==> src/rtl/exec_unit_pkg.sv <==
// Shared encodings for the execute stage: FSM states, op indices, width defaults.
// Op indices double as bit positions of the one-hot strobe vector; a lower index wins.
package exec_unit_pkg;

  localparam int DWIDTH_DEF    = 16;
  localparam int AWIDTH_DEF    = 12;
  localparam int IMM_WIDTH_DEF = 8;
  localparam int NUM_OPS       = 12;

  typedef enum logic [2:0] {
    ST_IDLE   = 3'd0,
    ST_MEM_RD = 3'd1,
    ST_ALU    = 3'd2,
    ST_MEM_WR = 3'd3,
    ST_DONE   = 3'd4
  } state_t;

  typedef enum logic [3:0] {
    OP_ADD     = 4'd0,
    OP_LOAD    = 4'd1,
    OP_STORE   = 4'd2,
    OP_BRANCH  = 4'd3,
    OP_ISZ     = 4'd4,
    OP_CLR_AC  = 4'd5,
    OP_CLR_E   = 4'd6,
    OP_COMP_AC = 4'd7,
    OP_LOAD_AC = 4'd8,
    OP_CIR_R   = 4'd9,
    OP_CIR_L   = 4'd10,
    OP_INC_AC  = 4'd11,
    OP_NOP     = 4'd15
  } op_t;

  // Scan from the lowest-priority strobe up so the highest-priority one lands last.
  function automatic op_t op_encode(input logic [NUM_OPS-1:0] s);
    op_t r;
    r = OP_NOP;
    for (int i = NUM_OPS - 1; i >= 0; i--) begin
      if (s[i]) r = op_t'(i[3:0]);
    end
    return r;
  endfunction

endpackage

==> src/rtl/exec_alu.sv <==
// Combinational datapath for the execute stage: add with carry, increment, rotate, complement.
// Zero latency, no flow control; b carries the memory operand or the zero-extended immediate.
module exec_alu
  import exec_unit_pkg::*;
#(
  parameter int DWIDTH = DWIDTH_DEF
) (
  input  op_t               op,
  input  logic [DWIDTH-1:0] ac,
  input  logic              e,
  input  logic [DWIDTH-1:0] b,
  output logic [DWIDTH-1:0] y,
  output logic              e_out
);

  logic [DWIDTH:0] sum;

  assign sum = {1'b0, ac} + {1'b0, b};

  always_comb begin
    y     = ac;
    e_out = e;
    case (op)
      OP_ADD:              {e_out, y} = sum;
      OP_LOAD, OP_LOAD_AC: y = b;
      OP_ISZ:              y = b + DWIDTH'(1);
      OP_CLR_AC:           y = '0;
      OP_CLR_E:            e_out = 1'b0;
      OP_COMP_AC:          y = ~ac;
      OP_CIR_R: begin
        y     = {e, ac[DWIDTH-1:1]};
        e_out = ac[0];
      end
      OP_CIR_L: begin
        y     = {ac[DWIDTH-2:0], e};
        e_out = ac[DWIDTH-1];
      end
      OP_INC_AC:           y = ac + DWIDTH'(1);
      default: ;
    endcase
  end

endmodule

==> src/rtl/exec_unit.sv <==
// Execute stage owning AC/E/PC: register ops finish one cycle after i_execute, memory ops
// hold req/we/addr/wdata stable until a one-cycle ack; i_execute is ignored while busy.
module exec_unit
  import exec_unit_pkg::*;
#(
  parameter int DWIDTH    = DWIDTH_DEF,
  parameter int AWIDTH    = AWIDTH_DEF,
  parameter int IMM_WIDTH = IMM_WIDTH_DEF
) (
  input  logic                 clk,
  input  logic                 reset,
  input  logic                 i_execute,
  input  logic [AWIDTH-1:0]    i_addr,
  input  logic [IMM_WIDTH-1:0] i_imm,
  input  logic                 i_add,
  input  logic                 i_load,
  input  logic                 i_store,
  input  logic                 i_branch,
  input  logic                 i_isz,
  input  logic                 i_clr_ac,
  input  logic                 i_clr_e,
  input  logic                 i_comp_ac,
  input  logic                 i_load_ac,
  input  logic                 i_cir_r,
  input  logic                 i_cir_l,
  input  logic                 i_inc_ac,
  input  logic                 i_pc_inc,
  output logic                 o_mem_req,
  output logic                 o_mem_we,
  output logic [AWIDTH-1:0]    o_mem_addr,
  output logic [DWIDTH-1:0]    o_mem_wdata,
  input  logic [DWIDTH-1:0]    i_mem_rdata,
  input  logic                 i_mem_ack,
  output logic [DWIDTH-1:0]    o_ac,
  output logic                 o_e,
  output logic [AWIDTH-1:0]    o_pc,
  output logic                 o_ex_done,
  output logic                 o_busy
);

  state_t              state;
  op_t                 op_q;
  op_t                 op_start;
  op_t                 alu_op;
  logic [NUM_OPS-1:0]  strobes;
  logic [DWIDTH-1:0]   ac_q;
  logic                e_q;
  logic [AWIDTH-1:0]   pc_q;
  logic [DWIDTH-1:0]   operand_q;
  logic [DWIDTH-1:0]   imm_ext;
  logic [DWIDTH-1:0]   alu_b;
  logic [DWIDTH-1:0]   alu_y;
  logic                alu_e;

  assign strobes = {i_inc_ac, i_cir_l, i_cir_r, i_load_ac, i_comp_ac, i_clr_e,
                    i_clr_ac, i_isz, i_branch, i_store, i_load, i_add};
  assign op_start = op_encode(strobes);
  assign imm_ext  = {{(DWIDTH-IMM_WIDTH){1'b0}}, i_imm};

  // The ALU serves the start edge in IDLE and the latched op in the ALU state.
  always_comb begin
    alu_op = op_start;
    alu_b  = imm_ext;
    if (state == ST_ALU) begin
      alu_op = op_q;
      alu_b  = operand_q;
    end
  end

  exec_alu #(.DWIDTH(DWIDTH)) u_alu (
    .op    (alu_op),
    .ac    (ac_q),
    .e     (e_q),
    .b     (alu_b),
    .y     (alu_y),
    .e_out (alu_e)
  );

  always_ff @(posedge clk) begin
    if (reset) begin
      state       <= ST_IDLE;
      op_q        <= OP_NOP;
      ac_q        <= '0;
      e_q         <= 1'b0;
      pc_q        <= '0;
      operand_q   <= '0;
      o_mem_req   <= 1'b0;
      o_mem_we    <= 1'b0;
      o_mem_addr  <= '0;
      o_mem_wdata <= '0;
      o_ex_done   <= 1'b0;
      o_busy      <= 1'b0;
    end else begin
      o_ex_done <= 1'b0;
      if (i_pc_inc) pc_q <= pc_q + AWIDTH'(1);
      case (state)
        ST_IDLE: begin
          if (i_execute) begin
            op_q       <= op_start;
            o_mem_addr <= i_addr;
            o_busy     <= 1'b1;
            state      <= ST_DONE;
            o_ex_done  <= 1'b1;
            case (op_start)
              OP_ADD, OP_LOAD, OP_ISZ: begin
                state     <= ST_MEM_RD;
                o_ex_done <= 1'b0;
                o_mem_req <= 1'b1;
                o_mem_we  <= 1'b0;
              end
              OP_STORE: begin
                state       <= ST_MEM_WR;
                o_ex_done   <= 1'b0;
                o_mem_req   <= 1'b1;
                o_mem_we    <= 1'b1;
                o_mem_wdata <= ac_q;
              end
              OP_BRANCH: pc_q <= i_addr;
              OP_NOP: ;
              default: begin
                ac_q <= alu_y;
                e_q  <= alu_e;
              end
            endcase
          end
        end
        ST_MEM_RD: begin
          if (i_mem_ack) begin
            operand_q <= i_mem_rdata;
            o_mem_req <= 1'b0;
            state     <= ST_ALU;
          end
        end
        ST_ALU: begin
          if (op_q == OP_ISZ) begin
            o_mem_wdata <= alu_y;
            o_mem_req   <= 1'b1;
            o_mem_we    <= 1'b1;
            state       <= ST_MEM_WR;
            // Skip stacks with a same-cycle fetch increment: PC+2.
            if (alu_y == '0) pc_q <= pc_q + {{(AWIDTH-2){1'b0}}, i_pc_inc, ~i_pc_inc};
          end else begin
            ac_q      <= alu_y;
            e_q       <= alu_e;
            state     <= ST_DONE;
            o_ex_done <= 1'b1;
          end
        end
        ST_MEM_WR: begin
          if (i_mem_ack) begin
            o_mem_req <= 1'b0;
            o_mem_we  <= 1'b0;
            state     <= ST_DONE;
            o_ex_done <= 1'b1;
          end
        end
        ST_DONE: begin
          state  <= ST_IDLE;
          o_busy <= 1'b0;
        end
        default: state <= ST_IDLE;
      endcase
    end
  end

  assign o_ac = ac_q;
  assign o_e  = e_q;
  assign o_pc = pc_q;

endmodule

==> config.mk <==
export PLATFORM = ihp-sg13g2
export DESIGN_NAME = exec_unit
export DESIGN_NICKNAME = d
export VERILOG_FILES = /design/src/rtl/exec_unit_pkg.sv /design/src/rtl/exec_alu.sv /design/src/rtl/exec_unit.sv
export SDC_FILE = /design/constraint.sdc
export NUM_CORES = 1
export LEC_CHECK = 0
export BUFFER_PORTS_ARGS = -buffer_cell sg13g2_buf_4
export CAP_MARGIN = 20
export CORE_ASPECT_RATIO = 2
export CORE_MARGIN = 18
export CORE_UTILIZATION = 29
export DETAILED_ROUTE_END_ITERATION = 16
export PLACE_DENSITY_LB_ADDON = 0.15
export SYNTH_ARGS = -nofsm -noshare
export SYNTH_HDL_FRONTEND = slang
export SYNTH_SLANG_ARGS = --single-unit
==> constraint.sdc <==
create_clock -name clk -period 8.5 [get_ports clk]
set_clock_uncertainty 0.05 [all_clocks]
set_input_delay 0.85 -clock clk [delete_from_list [all_inputs] [get_ports clk]]
set_output_delay 0.85 -clock clk [all_outputs]
set_load 0.05 [all_outputs]
==> results of run 1 <==
==> metrics by stage <==
stage                     instances  area [um^2]
after floorplan                1370        16300
after global placement         1453        17400
after detailed placement       1453        17400
after CTS                      1482        18200
after global routing           1482        18200
final                          1482        18200
==> power groups by stage <==
stage	clock network (mW)	registers, mW	logic (mW)
finish	0.444	0.607	0.430
global route	0.469	0.611	0.472
CTS	0.453	0.608	0.430
detailed placement	0	0.613	0.429
global placement	0	0.613	0.428
floorplan	0	0.625	0.268
==> tightest hold or removal path: stages, from the launching register on <==
cell,delay (ns)
sg13g2_dfrbpq_1,0.17
sg13g2_a21oi_1,0.04
sg13g2_nor2b_1,0.03
==> path summary, 6_finish.rpt <==
kind	from	end	slack [ns]	cells past startpoint
worst min-delay path	o_busy	o_busy	0.24	2
worst max register to register	state[1]	o_pc[6]	4.30	19
worst max-delay path	i_comp_ac	o_pc[6]	4.24	17
worst min register to register	o_busy	o_busy	0.24	2
==> cell families after synthesis <==
| logic type | count (synthesis) |
|---|---|
| flip-flops | 84 |
| multiplexers | 22 |
| AND/OR/NAND/NOR | 644 |
| AO/OA/AOI/OAI | 326 |
| XOR/XNOR | 38 |
| other | 1 |
| buffers and inverters | 172 |
==> sequential cells by signal (all words and copies together), names as in the netlist <==
register,count
o_ac,16
o_busy,1
o_e,1
o_ex_done,1
o_mem_addr,12
o_mem_req,1
o_mem_wdata,16
o_mem_we,1
o_pc,12
op_q,4
operand_q,16
state,3
==> final cells by class <==
class                   count  area (um^2)
fillers                  3745        35000
flip-flops and latches     84         4120
clock buffers              17          771
clock inverters            12         65.3
tie cells                  84          610
multi-input cells        1030        10000
inverters                  31          171
repair buffers            224         2450
==> cells in the final DEF (no fill, tap or decap), types with 38 or more instances in the layout <==
cell | netlist | routed
sg13g2_nand2_1 | 158 | 158
sg13g2_nor2_1 | 150 | 150
sg13g2_a21oi_1 | 135 | 135
sg13g2_buf_4 | 14 | 113
sg13g2_buf_1 | 96 | 111
sg13g2_o21ai_1 | 88 | 88
sg13g2_dfrbpq_1 | 84 | 84
sg13g2_tiehi | 1 | 84
sg13g2_nand3_1 | 71 | 71
sg13g2_nor3_1 | 55 | 55
sg13g2_inv_1 | 30 | 42
sg13g2_and2_1 | 38 | 38
sg13g2_a221oi_1 | 38 | 38
==> routing by layer <==
layer | global-route usage, % | up-vias | wire (um) | share of wire, %
Metal4 | 2.53 | 0 | 6170 | 12
Metal5 | 0 | - | 0 | 0
Metal2 | 27.3 | 4759 | 29700 | 56
Metal3 | 11.0 | 515 | 17400 | 33
Metal1 | - | 4886 | - | -
==> impl_results.rst, run 1 <==
.. list-table::
   :header-rows: 1

   * - Metric
     - Value
   * - Run status
     - complete, but fails checks
   * - Violations in the final reports
     - max-fanout violations
   * - Via count of the first global-routing pass
     - between 9000 and 10000
   * - Number of buffers inserted for hold repair after clock tree synthesis
     - 0
   * - Share of the core filled with cells
     - between 30% and 40%
   * - Worst max-slew margin expressed relative to the limit
     - 65.7%
   * - Dominant combinational cell family by area after synthesis
     - simple AND/OR/NAND/NOR gates
   * - Crit path setup slack, layout
     - roughly 4.2 ns
   * - Vias per std cell
     - 6.86
   * - Share of the clock period used by the worst path after layout
     - between 50% and 60%
   * - Floorplan core area
     - about 53000 um^2
   * - Final setup violation count
     - 0
   * - Delay of the slowest cell on the worst path
     - 0.40 ns
   * - Slowest CP cell
     - sg13g2_a221oi_1
   * - Last weighted congestion value of the routability-driven placer
     - between 0.5 and 0.6
   * - Antenna cell count
     - 0
   * - Power density over the cells
     - roughly 81 nW/um^2
   * - Portion of total power attributed to sequential cells
     - roughly two fifths
   * - Combinational group share of total power
     - 29.0%
   * - First-iteration detailed-routing DRC count
     - between 800 and 900
   * - Compound-gate portion of the synthesized area
     - 21.3%
   * - Multiplexer area fraction after synthesis
     - under 10%
   * - Type of destination of the critical path
     - flip-flop
   * - Std-Cell Rows
     - between 80 and 90
   * - Maximum achievable frequency
     - about 230 MHz
   * - Int Power
     - 1.01 mW
   * - Initial DRT Pass Iterations
     - 5
   * - Die boundary height
     - roughly 360 um
   * - H-tree depth
     - 4
   * - Final HPWL from detailed placement
     - around 45 mm
   * - Number of buffers on the longest clock path
     - 2
   * - Postcts setup bufs
     - 0
   * - Syn avg cell area
     - between 10 and 15 um^2
   * - Worst-skew pair later-pin latency
     - between 0.2 and 0.25 ns
   * - XOR/XNOR share of the synthesized area
     - roughly 3.5%
   * - Pins over their fanout limit
     - 1
   * - Max_cap viols
     - 0
   * - Layout cell share with drive strength beyond 1
     - between 10% and 20%
   * - Post-CTS resize count
     - 0
   * - Area of the mapped netlist
     - ~16000 um^2
   * - Simple logic cell fraction of the synthesized area
     - ~37%
   * - Startpoint class of the critical path
     - input pin
   * - Layout-stage area growth over the synthesis result
     - 16.2%
   * - Cells after Synth
     - between 1000 and 1500
   * - Time the final worst path needs with I/O delays and setup
     - between 4 and 5 ns
   * - DRC violations left
     - 0
   * - # Taps
     - 0
   * - I/O pin cnt
     - about 110
   * - Maximum number of pins on one net before global-route repair
     - 17
   * - Worst Hold Class
     - flip-flop to flip-flop
   * - Relative contribution of the clock network to total power
     - approximately 30%
   * - Power consumption
     - approximately 1.5 mW
   * - Setup repair after global routing missed its margin
     - false
   * - Count of distinct cell types in the synthesized netlist
     - 37
   * - Detailed Route WL
     - 53.3 mm
   * - Setup TNS after final layout
     - 0 ns
   * - Static leakage power
     - 2230 nW
   * - Synth Warn #
     - 1
   * - Count of clock tree sinks
     - 84
   * - Global-route usage over all layers
     - approximately 9.8%
   * - Total number of vias
     - 10200
   * - Primary flip-flop cell chosen by synthesis mapping
     - sg13g2_dfrbpq_1
   * - TritonCTS buffer count
     - 17
   * - Most area-consuming cells after synthesis
     - sg13g2_dfrbpq_1 26%, sg13g2_a21oi_1 7.8%, sg13g2_nand2_1 7.3%
   * - Dominant cell by count in the synthesized netlist
     - sg13g2_nand2_1
   * - Critical Path AT
     - between 4 and 5 ns
   * - Effective utilization at floorplan
     - 29.5%
   * - Switching component of the power
     - between 400 and 500 uW
   * - Max rail drop VDD
     - between 1500 and 2000 uV
   * - Horizontal die dimension
     - roughly 200 um
   * - Root buffer selected by CTS
     - sg13g2_buf_16
   * - Final net count
     - 1525
   * - Commonest cells in the netlist
     - 158 x sg13g2_nand2_1, 150 x sg13g2_nor2_1, 135 x sg13g2_a21oi_1
   * - I/O Buffers
     - 113
   * - Global route total overflow
     - 0
   * - First-pass GRT wire length
     - 77.4 mm
   * - Cell taking the most area after synthesis
     - sg13g2_dfrbpq_1
   * - Worst setup path class
     - input pin to flip-flop
   * - Sequential element share of the synthesized area
     - a little over a quarter
   * - CP max FO
     - 8
   * - Number of antenna violations at the first check in global routing
     - 0
   * - Cell with the most instances on the worst path
     - sg13g2_a221oi_1
   * - Top-area cell type share of the netlist area
     - between 20% and 30%
   * - WL/cell
     - 35.9 um
   * - Actual slew at the worst max-slew pin
     - roughly 0.86 ns
   * - Tightest hold margin
     - 0.236 ns
   * - Cell family with the largest share of critical-path delay
     - simple AND/OR/NAND/NOR gates
   * - Setup slack at placement
     - about 4.1 ns
   * - Data required time of the worst path
     - 8.56 ns
   * - Clock-pin slew on the worst setup and hold paths
     - ~0.030 ns
   * - Final Max Tran Viols
     - 0
   * - Die outline area
     - 73100 um^2
   * - Cells along the critical path
     - buf_4 > nor4_2 > nand3_1 > mux2_1 > a221oi_1 > buf_1 > buf_1 > nand2_2 > a221oi_1 > xor2_1 > a221oi_1 > nand3b_1 > nor2_1 > and2_1 > o21ai_1 > mux2_1 > a21o_1
   * - Number of nets with antenna violations after routing
     - 0
   * - Crit path buf inv count
     - 3
   * - Switching Share
     - between 30% and 40%
   * - Number of synthesized register bits
     - 84
   * - TritonCTS clock tree
     - done
   * - Count of final hold-check violations
     - 0
No activity file was read; power rests on OpenSTA's default activity.
==> run 2: changes to the inputs <==
Clock period 8.5 ns to 4.2 ns, I/O delays scaled along.
==> impl_results.rst, run 2 (synthesis results as in run 1) <==
.. list-table::
   :header-rows: 1

   * - Metric
     - Value
   * - Setup repair after global routing missed its margin
     - false
   * - Number of buffers on the longest clock path
     - 2 (unchanged)
   * - Pins over their fanout limit
     - 1 (unchanged)
   * - Power consumption
     - 3.00 mW (+100%)
   * - Worst r2r path cells
     - 19 (unchanged)
   * - Worst Setup SP
     - state[2]
   * - Data required time of the worst path
     - 4.26 ns (-4.30 ns)
   * - Number of antenna violations at the first check in global routing
     - 0 (unchanged)
   * - Layout-stage area growth over the synthesis result
     - 17.5%
   * - H-tree depth
     - 4 (unchanged)
   * - First-pass GRT wire length
     - 77.7 mm (+0.42%)
   * - CP max FO
     - 8 (unchanged)
   * - WL/cell
     - 35.9 um (about the same)
   * - Capturing instance or port of the critical path
     - o_pc[6]
   * - Post-CTS resize count
     - 0 (unchanged)
   * - Power density over the cells
     - 163 nW/um^2 (+100%)
   * - # Taps
     - 0 (unchanged)
   * - TritonCTS buffer count
     - 17 (unchanged)
   * - Critical Path AT
     - 4.01 ns (-0.31 ns)
   * - Tightest hold margin
     - 0.237 ns (+0.00152 ns)
   * - Horizontal die dimension
     - 200 um (unchanged)
   * - Count of clock tree sinks
     - 84 (unchanged)
   * - Maximum number of pins on one net before global-route repair
     - 17 (unchanged)
   * - Routed length on Metal3
     - 17.5 mm (+0.51%)
   * - Count of final hold-check violations
     - 0 (unchanged)
   * - Via count of the first global-routing pass
     - 9708 (+0.21%)
   * - Number of buffers inserted for hold repair after clock tree synthesis
     - 0 (unchanged)
   * - Share of the clock period used by the worst path after layout
     - a little over nine tenths
   * - Antenna cell count
     - 0 (unchanged)
   * - Commonest non-fill, non-tap cells in the layout
     - 158 x sg13g2_nand2_1, 150 x sg13g2_nor2_1, 135 x sg13g2_a21oi_1
   * - Total number of vias
     - 10400 (+2.8%)
   * - Floorplan core area
     - 53200 um^2 (unchanged)
   * - Die boundary height
     - 365 um (unchanged)
   * - Metal4 wirelength from detailed routing
     - 7.65 mm (+24%)
   * - Type of destination of the critical path
     - flip-flop
   * - Max_cap viols
     - 0 (unchanged)
   * - Layout cell share with drive strength beyond 1
     - 10.2% (+0.031 points)
   * - Detailed Route WL
     - 54.1 mm (+1.6%)
   * - DRC violations left
     - 0 (unchanged)
   * - Time the final worst path needs with I/O delays and setup
     - 3.95 ns
   * - Final Max Tran Viols
     - 0 (unchanged)
   * - Postcts setup bufs
     - 0 (unchanged)
   * - Worst Hold Class
     - flip-flop to flip-flop
   * - Maximum achievable frequency
     - between 200 and 300 MHz
   * - Number of nets with antenna violations after routing
     - 0 (unchanged)
   * - Launch point of the worst reg-to-reg path
     - state[2]
   * - Vias per std cell
     - 6.93 (+1.1%)
   * - Worst setup path class
     - flip-flop to flip-flop
   * - TritonCTS clock tree
     - done
   * - Reg-to-reg critical path endpoint
     - o_pc[6]
   * - Startpoint class of the critical path
     - flip-flop
   * - Wire length on Metal2
     - 29.0 mm (-2.5%)
   * - Die outline area
     - 73100 um^2 (unchanged)
   * - Root buffer selected by CTS
     - sg13g2_buf_16
   * - Global route total overflow
     - 0 (unchanged)
   * - Worst-skew pair later-pin latency
     - 0.23 ns (about the same)
   * - Violations in the final reports
     - max-fanout violations
   * - Final setup violation count
     - 0 (unchanged)
   * - Last weighted congestion value of the routability-driven placer
     - 0.583 (+3.5%)
   * - Initial DRT Pass Iterations
     - 5 (unchanged)
   * - Setup slack of the most critical reg-to-reg path
     - 0.25 ns (-4.05 ns)
   * - Worst max-slew margin expressed relative to the limit
     - 64.7% (-0.99 points)
   * - Clock-pin slew on the worst setup and hold paths
     - 0.03 ns (about the same)
   * - Effective utilization at floorplan
     - 29.5% (unchanged)
   * - Static leakage power
     - 2220 nW (-0.14%)
   * - I/O Buffers
     - 113 (unchanged)
   * - Final HPWL from detailed placement
     - 46.0 mm (+2.8%)
   * - Setup TNS after final layout
     - 0 ns (unchanged)
   * - Most common library cell in the layout ignoring fill and taps
     - sg13g2_nand2_1
   * - Max rail drop VDD
     - 2890 uV (+72%)
   * - Hold path depth
     - 2 (unchanged)
   * - Final net count
     - 1550 (+1.6%)
   * - Global-route usage over all layers
     - 9.81% (+0.064 points)
   * - Run status
     - complete, but fails checks
   * - Std-Cell Rows
     - 86 (unchanged)
   * - Actual slew at the worst max-slew pin
     - 0.885 ns (+0.0248 ns)
   * - I/O pin cnt
     - 114 (unchanged)
   * - First-iteration detailed-routing DRC count
     - 799 (-2.0%)
[run 2: final cells by class]
class	instances	area [um^2]
multi-input cells	1030	10000
repair buffers	249	2660
inverters	31	171
tie cells	84	610
flip-flops and latches	84	4120
clock inverters	12	65.3
clock buffers	17	771
fillers	3702	34800
[run 2: how the worst min path moves through the flow]
stage | slack, ns | to | startpoint
4_1_cts | 0.24 | operand_q[3] | i_mem_rdata[3]
3_5_place_dp | 0.24 | o_busy | o_busy
6_report | 0.24 | o_busy | o_busy
3_3_place_gp | 0.24 | o_mem_addr[10] | o_mem_addr[10]
5_1_grt | 0.26 | o_pc[5] | reset
2_1_floorplan | 0.23 | operand_q[7] | operand_q[7]
[run 2: through the flow]
stage	instances	area [um^2]	utilization, %	worst slack (ns)
2_1_floorplan	1370	16300	-	1.23
3_3_place_gp	1474	17500	32.9	0.164
3_5_place_dp	1474	17500	32.9	0.137
4_1_cts	1503	18400	34.5	0.113
5_1_grt	1507	18400	34.6	0.0101
6_report	1507	18400	34.6	0.253
[run 2: layer usage]
metal   GRT usage (%)  up-vias  share of wire, %
Metal5              0        -             0.033
Metal2           26.8     4869                54
Metal4           3.31        4                14
Metal3           11.0      627                32
Metal1              -     4946                 -
[run 2: power by group]
part           total [mW]  internal, mW  switching [mW]
registers            1.23          1.17          0.0634
clock network       0.880         0.592           0.286
logic               0.892         0.289           0.603
[run 2: worst max-delay path, stage by stage (launching register included)]
cell and delay (ns):
sg13g2_dfrbpq_1 0.23, sg13g2_nor2_2 0.12, sg13g2_buf_1 0.18, sg13g2_nand2_2 0.16
sg13g2_buf_1 0.17, sg13g2_buf_1 0.16, sg13g2_a21oi_1 0.37, sg13g2_nor4_1 0.31
sg13g2_nand2_1 0.09, sg13g2_nand4_1 0.18, sg13g2_a21o_1 0.22, sg13g2_nor4_1 0.24
sg13g2_and4_1 0.23, sg13g2_nand4_1 0.23, sg13g2_nor4_2 0.22, sg13g2_buf_8 0.13
sg13g2_and2_1 0.18, sg13g2_o21ai_1 0.10, sg13g2_mux2_1 0.14, sg13g2_a21o_1 0.11
==> run 3: changes to the inputs <==
Settings changed: CORE_UTILIZATION 29 to 45, PLACE_DENSITY_LB_ADDON 0.15 to 0.05.
==> impl_results.rst, run 3 (synthesis results as in run 1) <==
.. list-table::
   :header-rows: 1

   * - Metric
     - Value
   * - Run status
     - complete, but fails checks
   * - Violations in the final reports
     - max-fanout violations
   * - Max rail drop VDD
     - 4150 uV (+44%)
   * - Die outline area
     - 50400 um^2 (-31%)
   * - Layout cell share with drive strength beyond 1
     - 10.2% (about the same)
   * - Vias per std cell
     - 7.00 (+1.0%)
   * - Time the final worst path needs with I/O delays and setup
     - 3.90 ns (-0.0444 ns)
   * - Detailed Route WL
     - 48.1 mm (-11%)
   * - TritonCTS buffer count
     - 17 (unchanged)
   * - First-iteration detailed-routing DRC count
     - 1063 (+33%)
   * - Power density over the cells
     - 162 nW/um^2 (-0.51%)
   * - Last weighted congestion value of the routability-driven placer
     - 0.552 (-5.3%)
   * - Count of clock tree sinks
     - 84 (unchanged)
   * - Initial DRT Pass Iterations
     - 5 (unchanged)
   * - Final setup violation count
     - 0 (unchanged)
   * - Global route total overflow
     - 0 (unchanged)
   * - # Taps
     - 0 (unchanged)
   * - Number of buffers on the longest clock path
     - 2 (unchanged)
   * - Crit path setup slack, layout
     - 0.297 ns (+0.0444 ns)
   * - Count of final hold-check violations
     - 0 (unchanged)
   * - Setup repair after global routing missed its margin
     - false
   * - Multi-input gate area in the final layout
     - 10000 um^2 (unchanged)
   * - Floorplan core area
     - 34300 um^2 (-36%)
   * - CP max FO
     - 8 (unchanged)
   * - Worst Hold Class
     - input pin to flip-flop
   * - Fill cell instance count of the final layout
     - 2178 (-41%)
   * - Final HPWL from detailed placement
     - 40.0 mm (-13%)
   * - DRC violations left
     - 0 (unchanged)
   * - Startpoint class of the critical path
     - flip-flop
   * - I/O pin cnt
     - 114 (unchanged)
   * - Worst-skew pair later-pin latency
     - 0.31 ns (+0.08 ns)
   * - Maximum number of pins on one net before global-route repair
     - 17 (unchanged)
   * - Tightest hold margin
     - 0.236 ns (-0.00127 ns)
   * - First-pass GRT wire length
     - 72.1 mm (-7.2%)
   * - Die boundary height
     - 300 um (-18%)
   * - Maximum achievable frequency
     - 256 MHz (+1.1%)
   * - Share of the clock period used by the worst path after layout
     - 92.9% (-1.1 points)
   * - Global-route usage over all layers
     - 13.0% (+3.2 points)
   * - H-tree depth
     - 4 (unchanged)
   * - Worst max-slew margin expressed relative to the limit
     - 65.5% (+0.77 points)
   * - Clock-pin slew on the worst setup and hold paths
     - 0.03 ns (about the same)
   * - Max_cap viols
     - 0 (unchanged)
   * - Total number of vias
     - 10500 (+0.30%)
   * - Share of the core filled with cells
     - 53.3% (+19 points)
   * - Setup slack at placement
     - 0.208 ns (+0.0707 ns)
   * - Root buffer selected by CTS
     - sg13g2_buf_8
   * - Final net count
     - 1539 (-0.71%)
   * - Effective utilization at floorplan
     - 45.7% (+16 points)
   * - Static leakage power
     - 1060 nW (-52%)
   * - Actual slew at the worst max-slew pin
     - 0.865 ns (-0.0194 ns)
   * - Pins over their fanout limit
     - 1 (unchanged)
   * - TritonCTS clock tree
     - done
   * - Number of nets with antenna violations after routing
     - 0 (unchanged)
   * - Number of antenna violations at the first check in global routing
     - 0 (unchanged)
   * - Via count of the first global-routing pass
     - 9641 (-0.69%)
   * - Data required time of the worst path
     - 4.30 ns (+0.04 ns)
   * - Std-Cell Rows
     - 69 (-20%)
   * - Most common library cell in the layout ignoring fill and taps
     - sg13g2_nand2_1
   * - Worst setup path class
     - flip-flop to flip-flop
   * - Antenna cell count
     - 0 (unchanged)
   * - Critical Path AT
     - 4.00 ns (about the same)
   * - Type of destination of the critical path
     - flip-flop
   * - I/O Buffers
     - 113 (unchanged)
   * - Setup TNS after final layout
     - 0 ns (unchanged)
   * - WL/cell
     - 32.2 um (-10%)
   * - Layout-stage area growth over the synthesis result
     - 16.7%
   * - Final Max Tran Viols
     - 0 (unchanged)
   * - Power consumption
     - 2.97 mW (-1.2%)
   * - Horizontal die dimension
     - 168 um (-16%)
   * - Area of all sequential standard cells
     - 4120 um^2 (unchanged)
   * - Commonest non-fill, non-tap cells in the layout
     - 158 x sg13g2_nand2_1, 150 x sg13g2_nor2_1, 135 x sg13g2_a21oi_1
## run 3: cell types whose count changed in the layout (fill, tap and decap cells not counted)
cell,change
sg13g2_buf_2,+2
sg13g2_buf_4,-2
sg13g2_buf_1,-10
sg13g2_buf_16,-1
## run 3: report_power, final
group	switching (mW)	internal (mW)
sequential	0.0536	1.16
clock	0.302	0.579
combinational	0.581	0.284
total	0.937	2.03
## run 3: path summary, 6_finish.rpt
| path | startpoint | to | slack, ns | cells past startpoint |
|---|---|---|---|---|
| max | state[2] | o_pc[0] | 0.30 | 18 |
| min | reset | o_pc[2] | 0.24 | 2 |
| max reg2reg | state[2] | o_pc[0] | 0.30 | 18 |
| min reg2reg | o_busy | o_busy | 0.24 | 2 |
## run 3: metal layers
metal   track usage (%)  part of all wire, %  vias up  wire length [um]
Metal1                -                    -     4920                 -
Metal2             37.5                   52     4854             24900
Metal3             15.3                   35      694             16700
Metal4             2.47                   13        9              6450
Metal5                0                 0.14        -                69
## run 3: final cells by class
class / instances / share of cell area (%)
Multi-Input combinational cell: 1030 / 54.8
Inverter: 31 / 0.932
Clock inverter: 12 / 0.357
Timing Repair Buffer: 238 / 13.9
Clock buffer: 17 / 4.10
Sequential cell: 84 / 22.5
Tie cell: 84 / 3.33
## run 3: worst max-delay path, cell delays in order (launching register included)
cell and delay (ns):
sg13g2_dfrbpq_1 0.26, sg13g2_nor2_2 0.14, sg13g2_buf_1 0.20, sg13g2_buf_1 0.20
sg13g2_nand3_1 0.30, sg13g2_a22oi_1 0.16, sg13g2_nand4_1 0.30, sg13g2_or4_1 0.37
sg13g2_a21oi_2 0.11, sg13g2_nand3b_1 0.10, sg13g2_nand4_1 0.26, sg13g2_nor4_2 0.19
sg13g2_nand4_1 0.28, sg13g2_nor4_2 0.13, sg13g2_buf_2 0.15, sg13g2_nand3_1 0.19
sg13g2_nand2b_1 0.09, sg13g2_nand3_1 0.10, sg13g2_a21oi_1 0.15
## run 3: per-stage QoR
| stage | cell area [um^2] | instances |
|---|---|---|
| floorplan | 16300 | 1370 |
| global placement | 17500 | 1466 |
| detailed placement | 17500 | 1466 |
| CTS | 18300 | 1495 |
| global route | 18300 | 1496 |
| finish | 18300 | 1496 |
## run 3: what timing repair did
| item | CTS | global route |
|---|---|---|
| setup buffers | 0 | 1 |
| setup endpoints to repair | 0 | 10 |
| gates resized for setup | 0 | 0 |
| hold buffers | 0 | 0 |
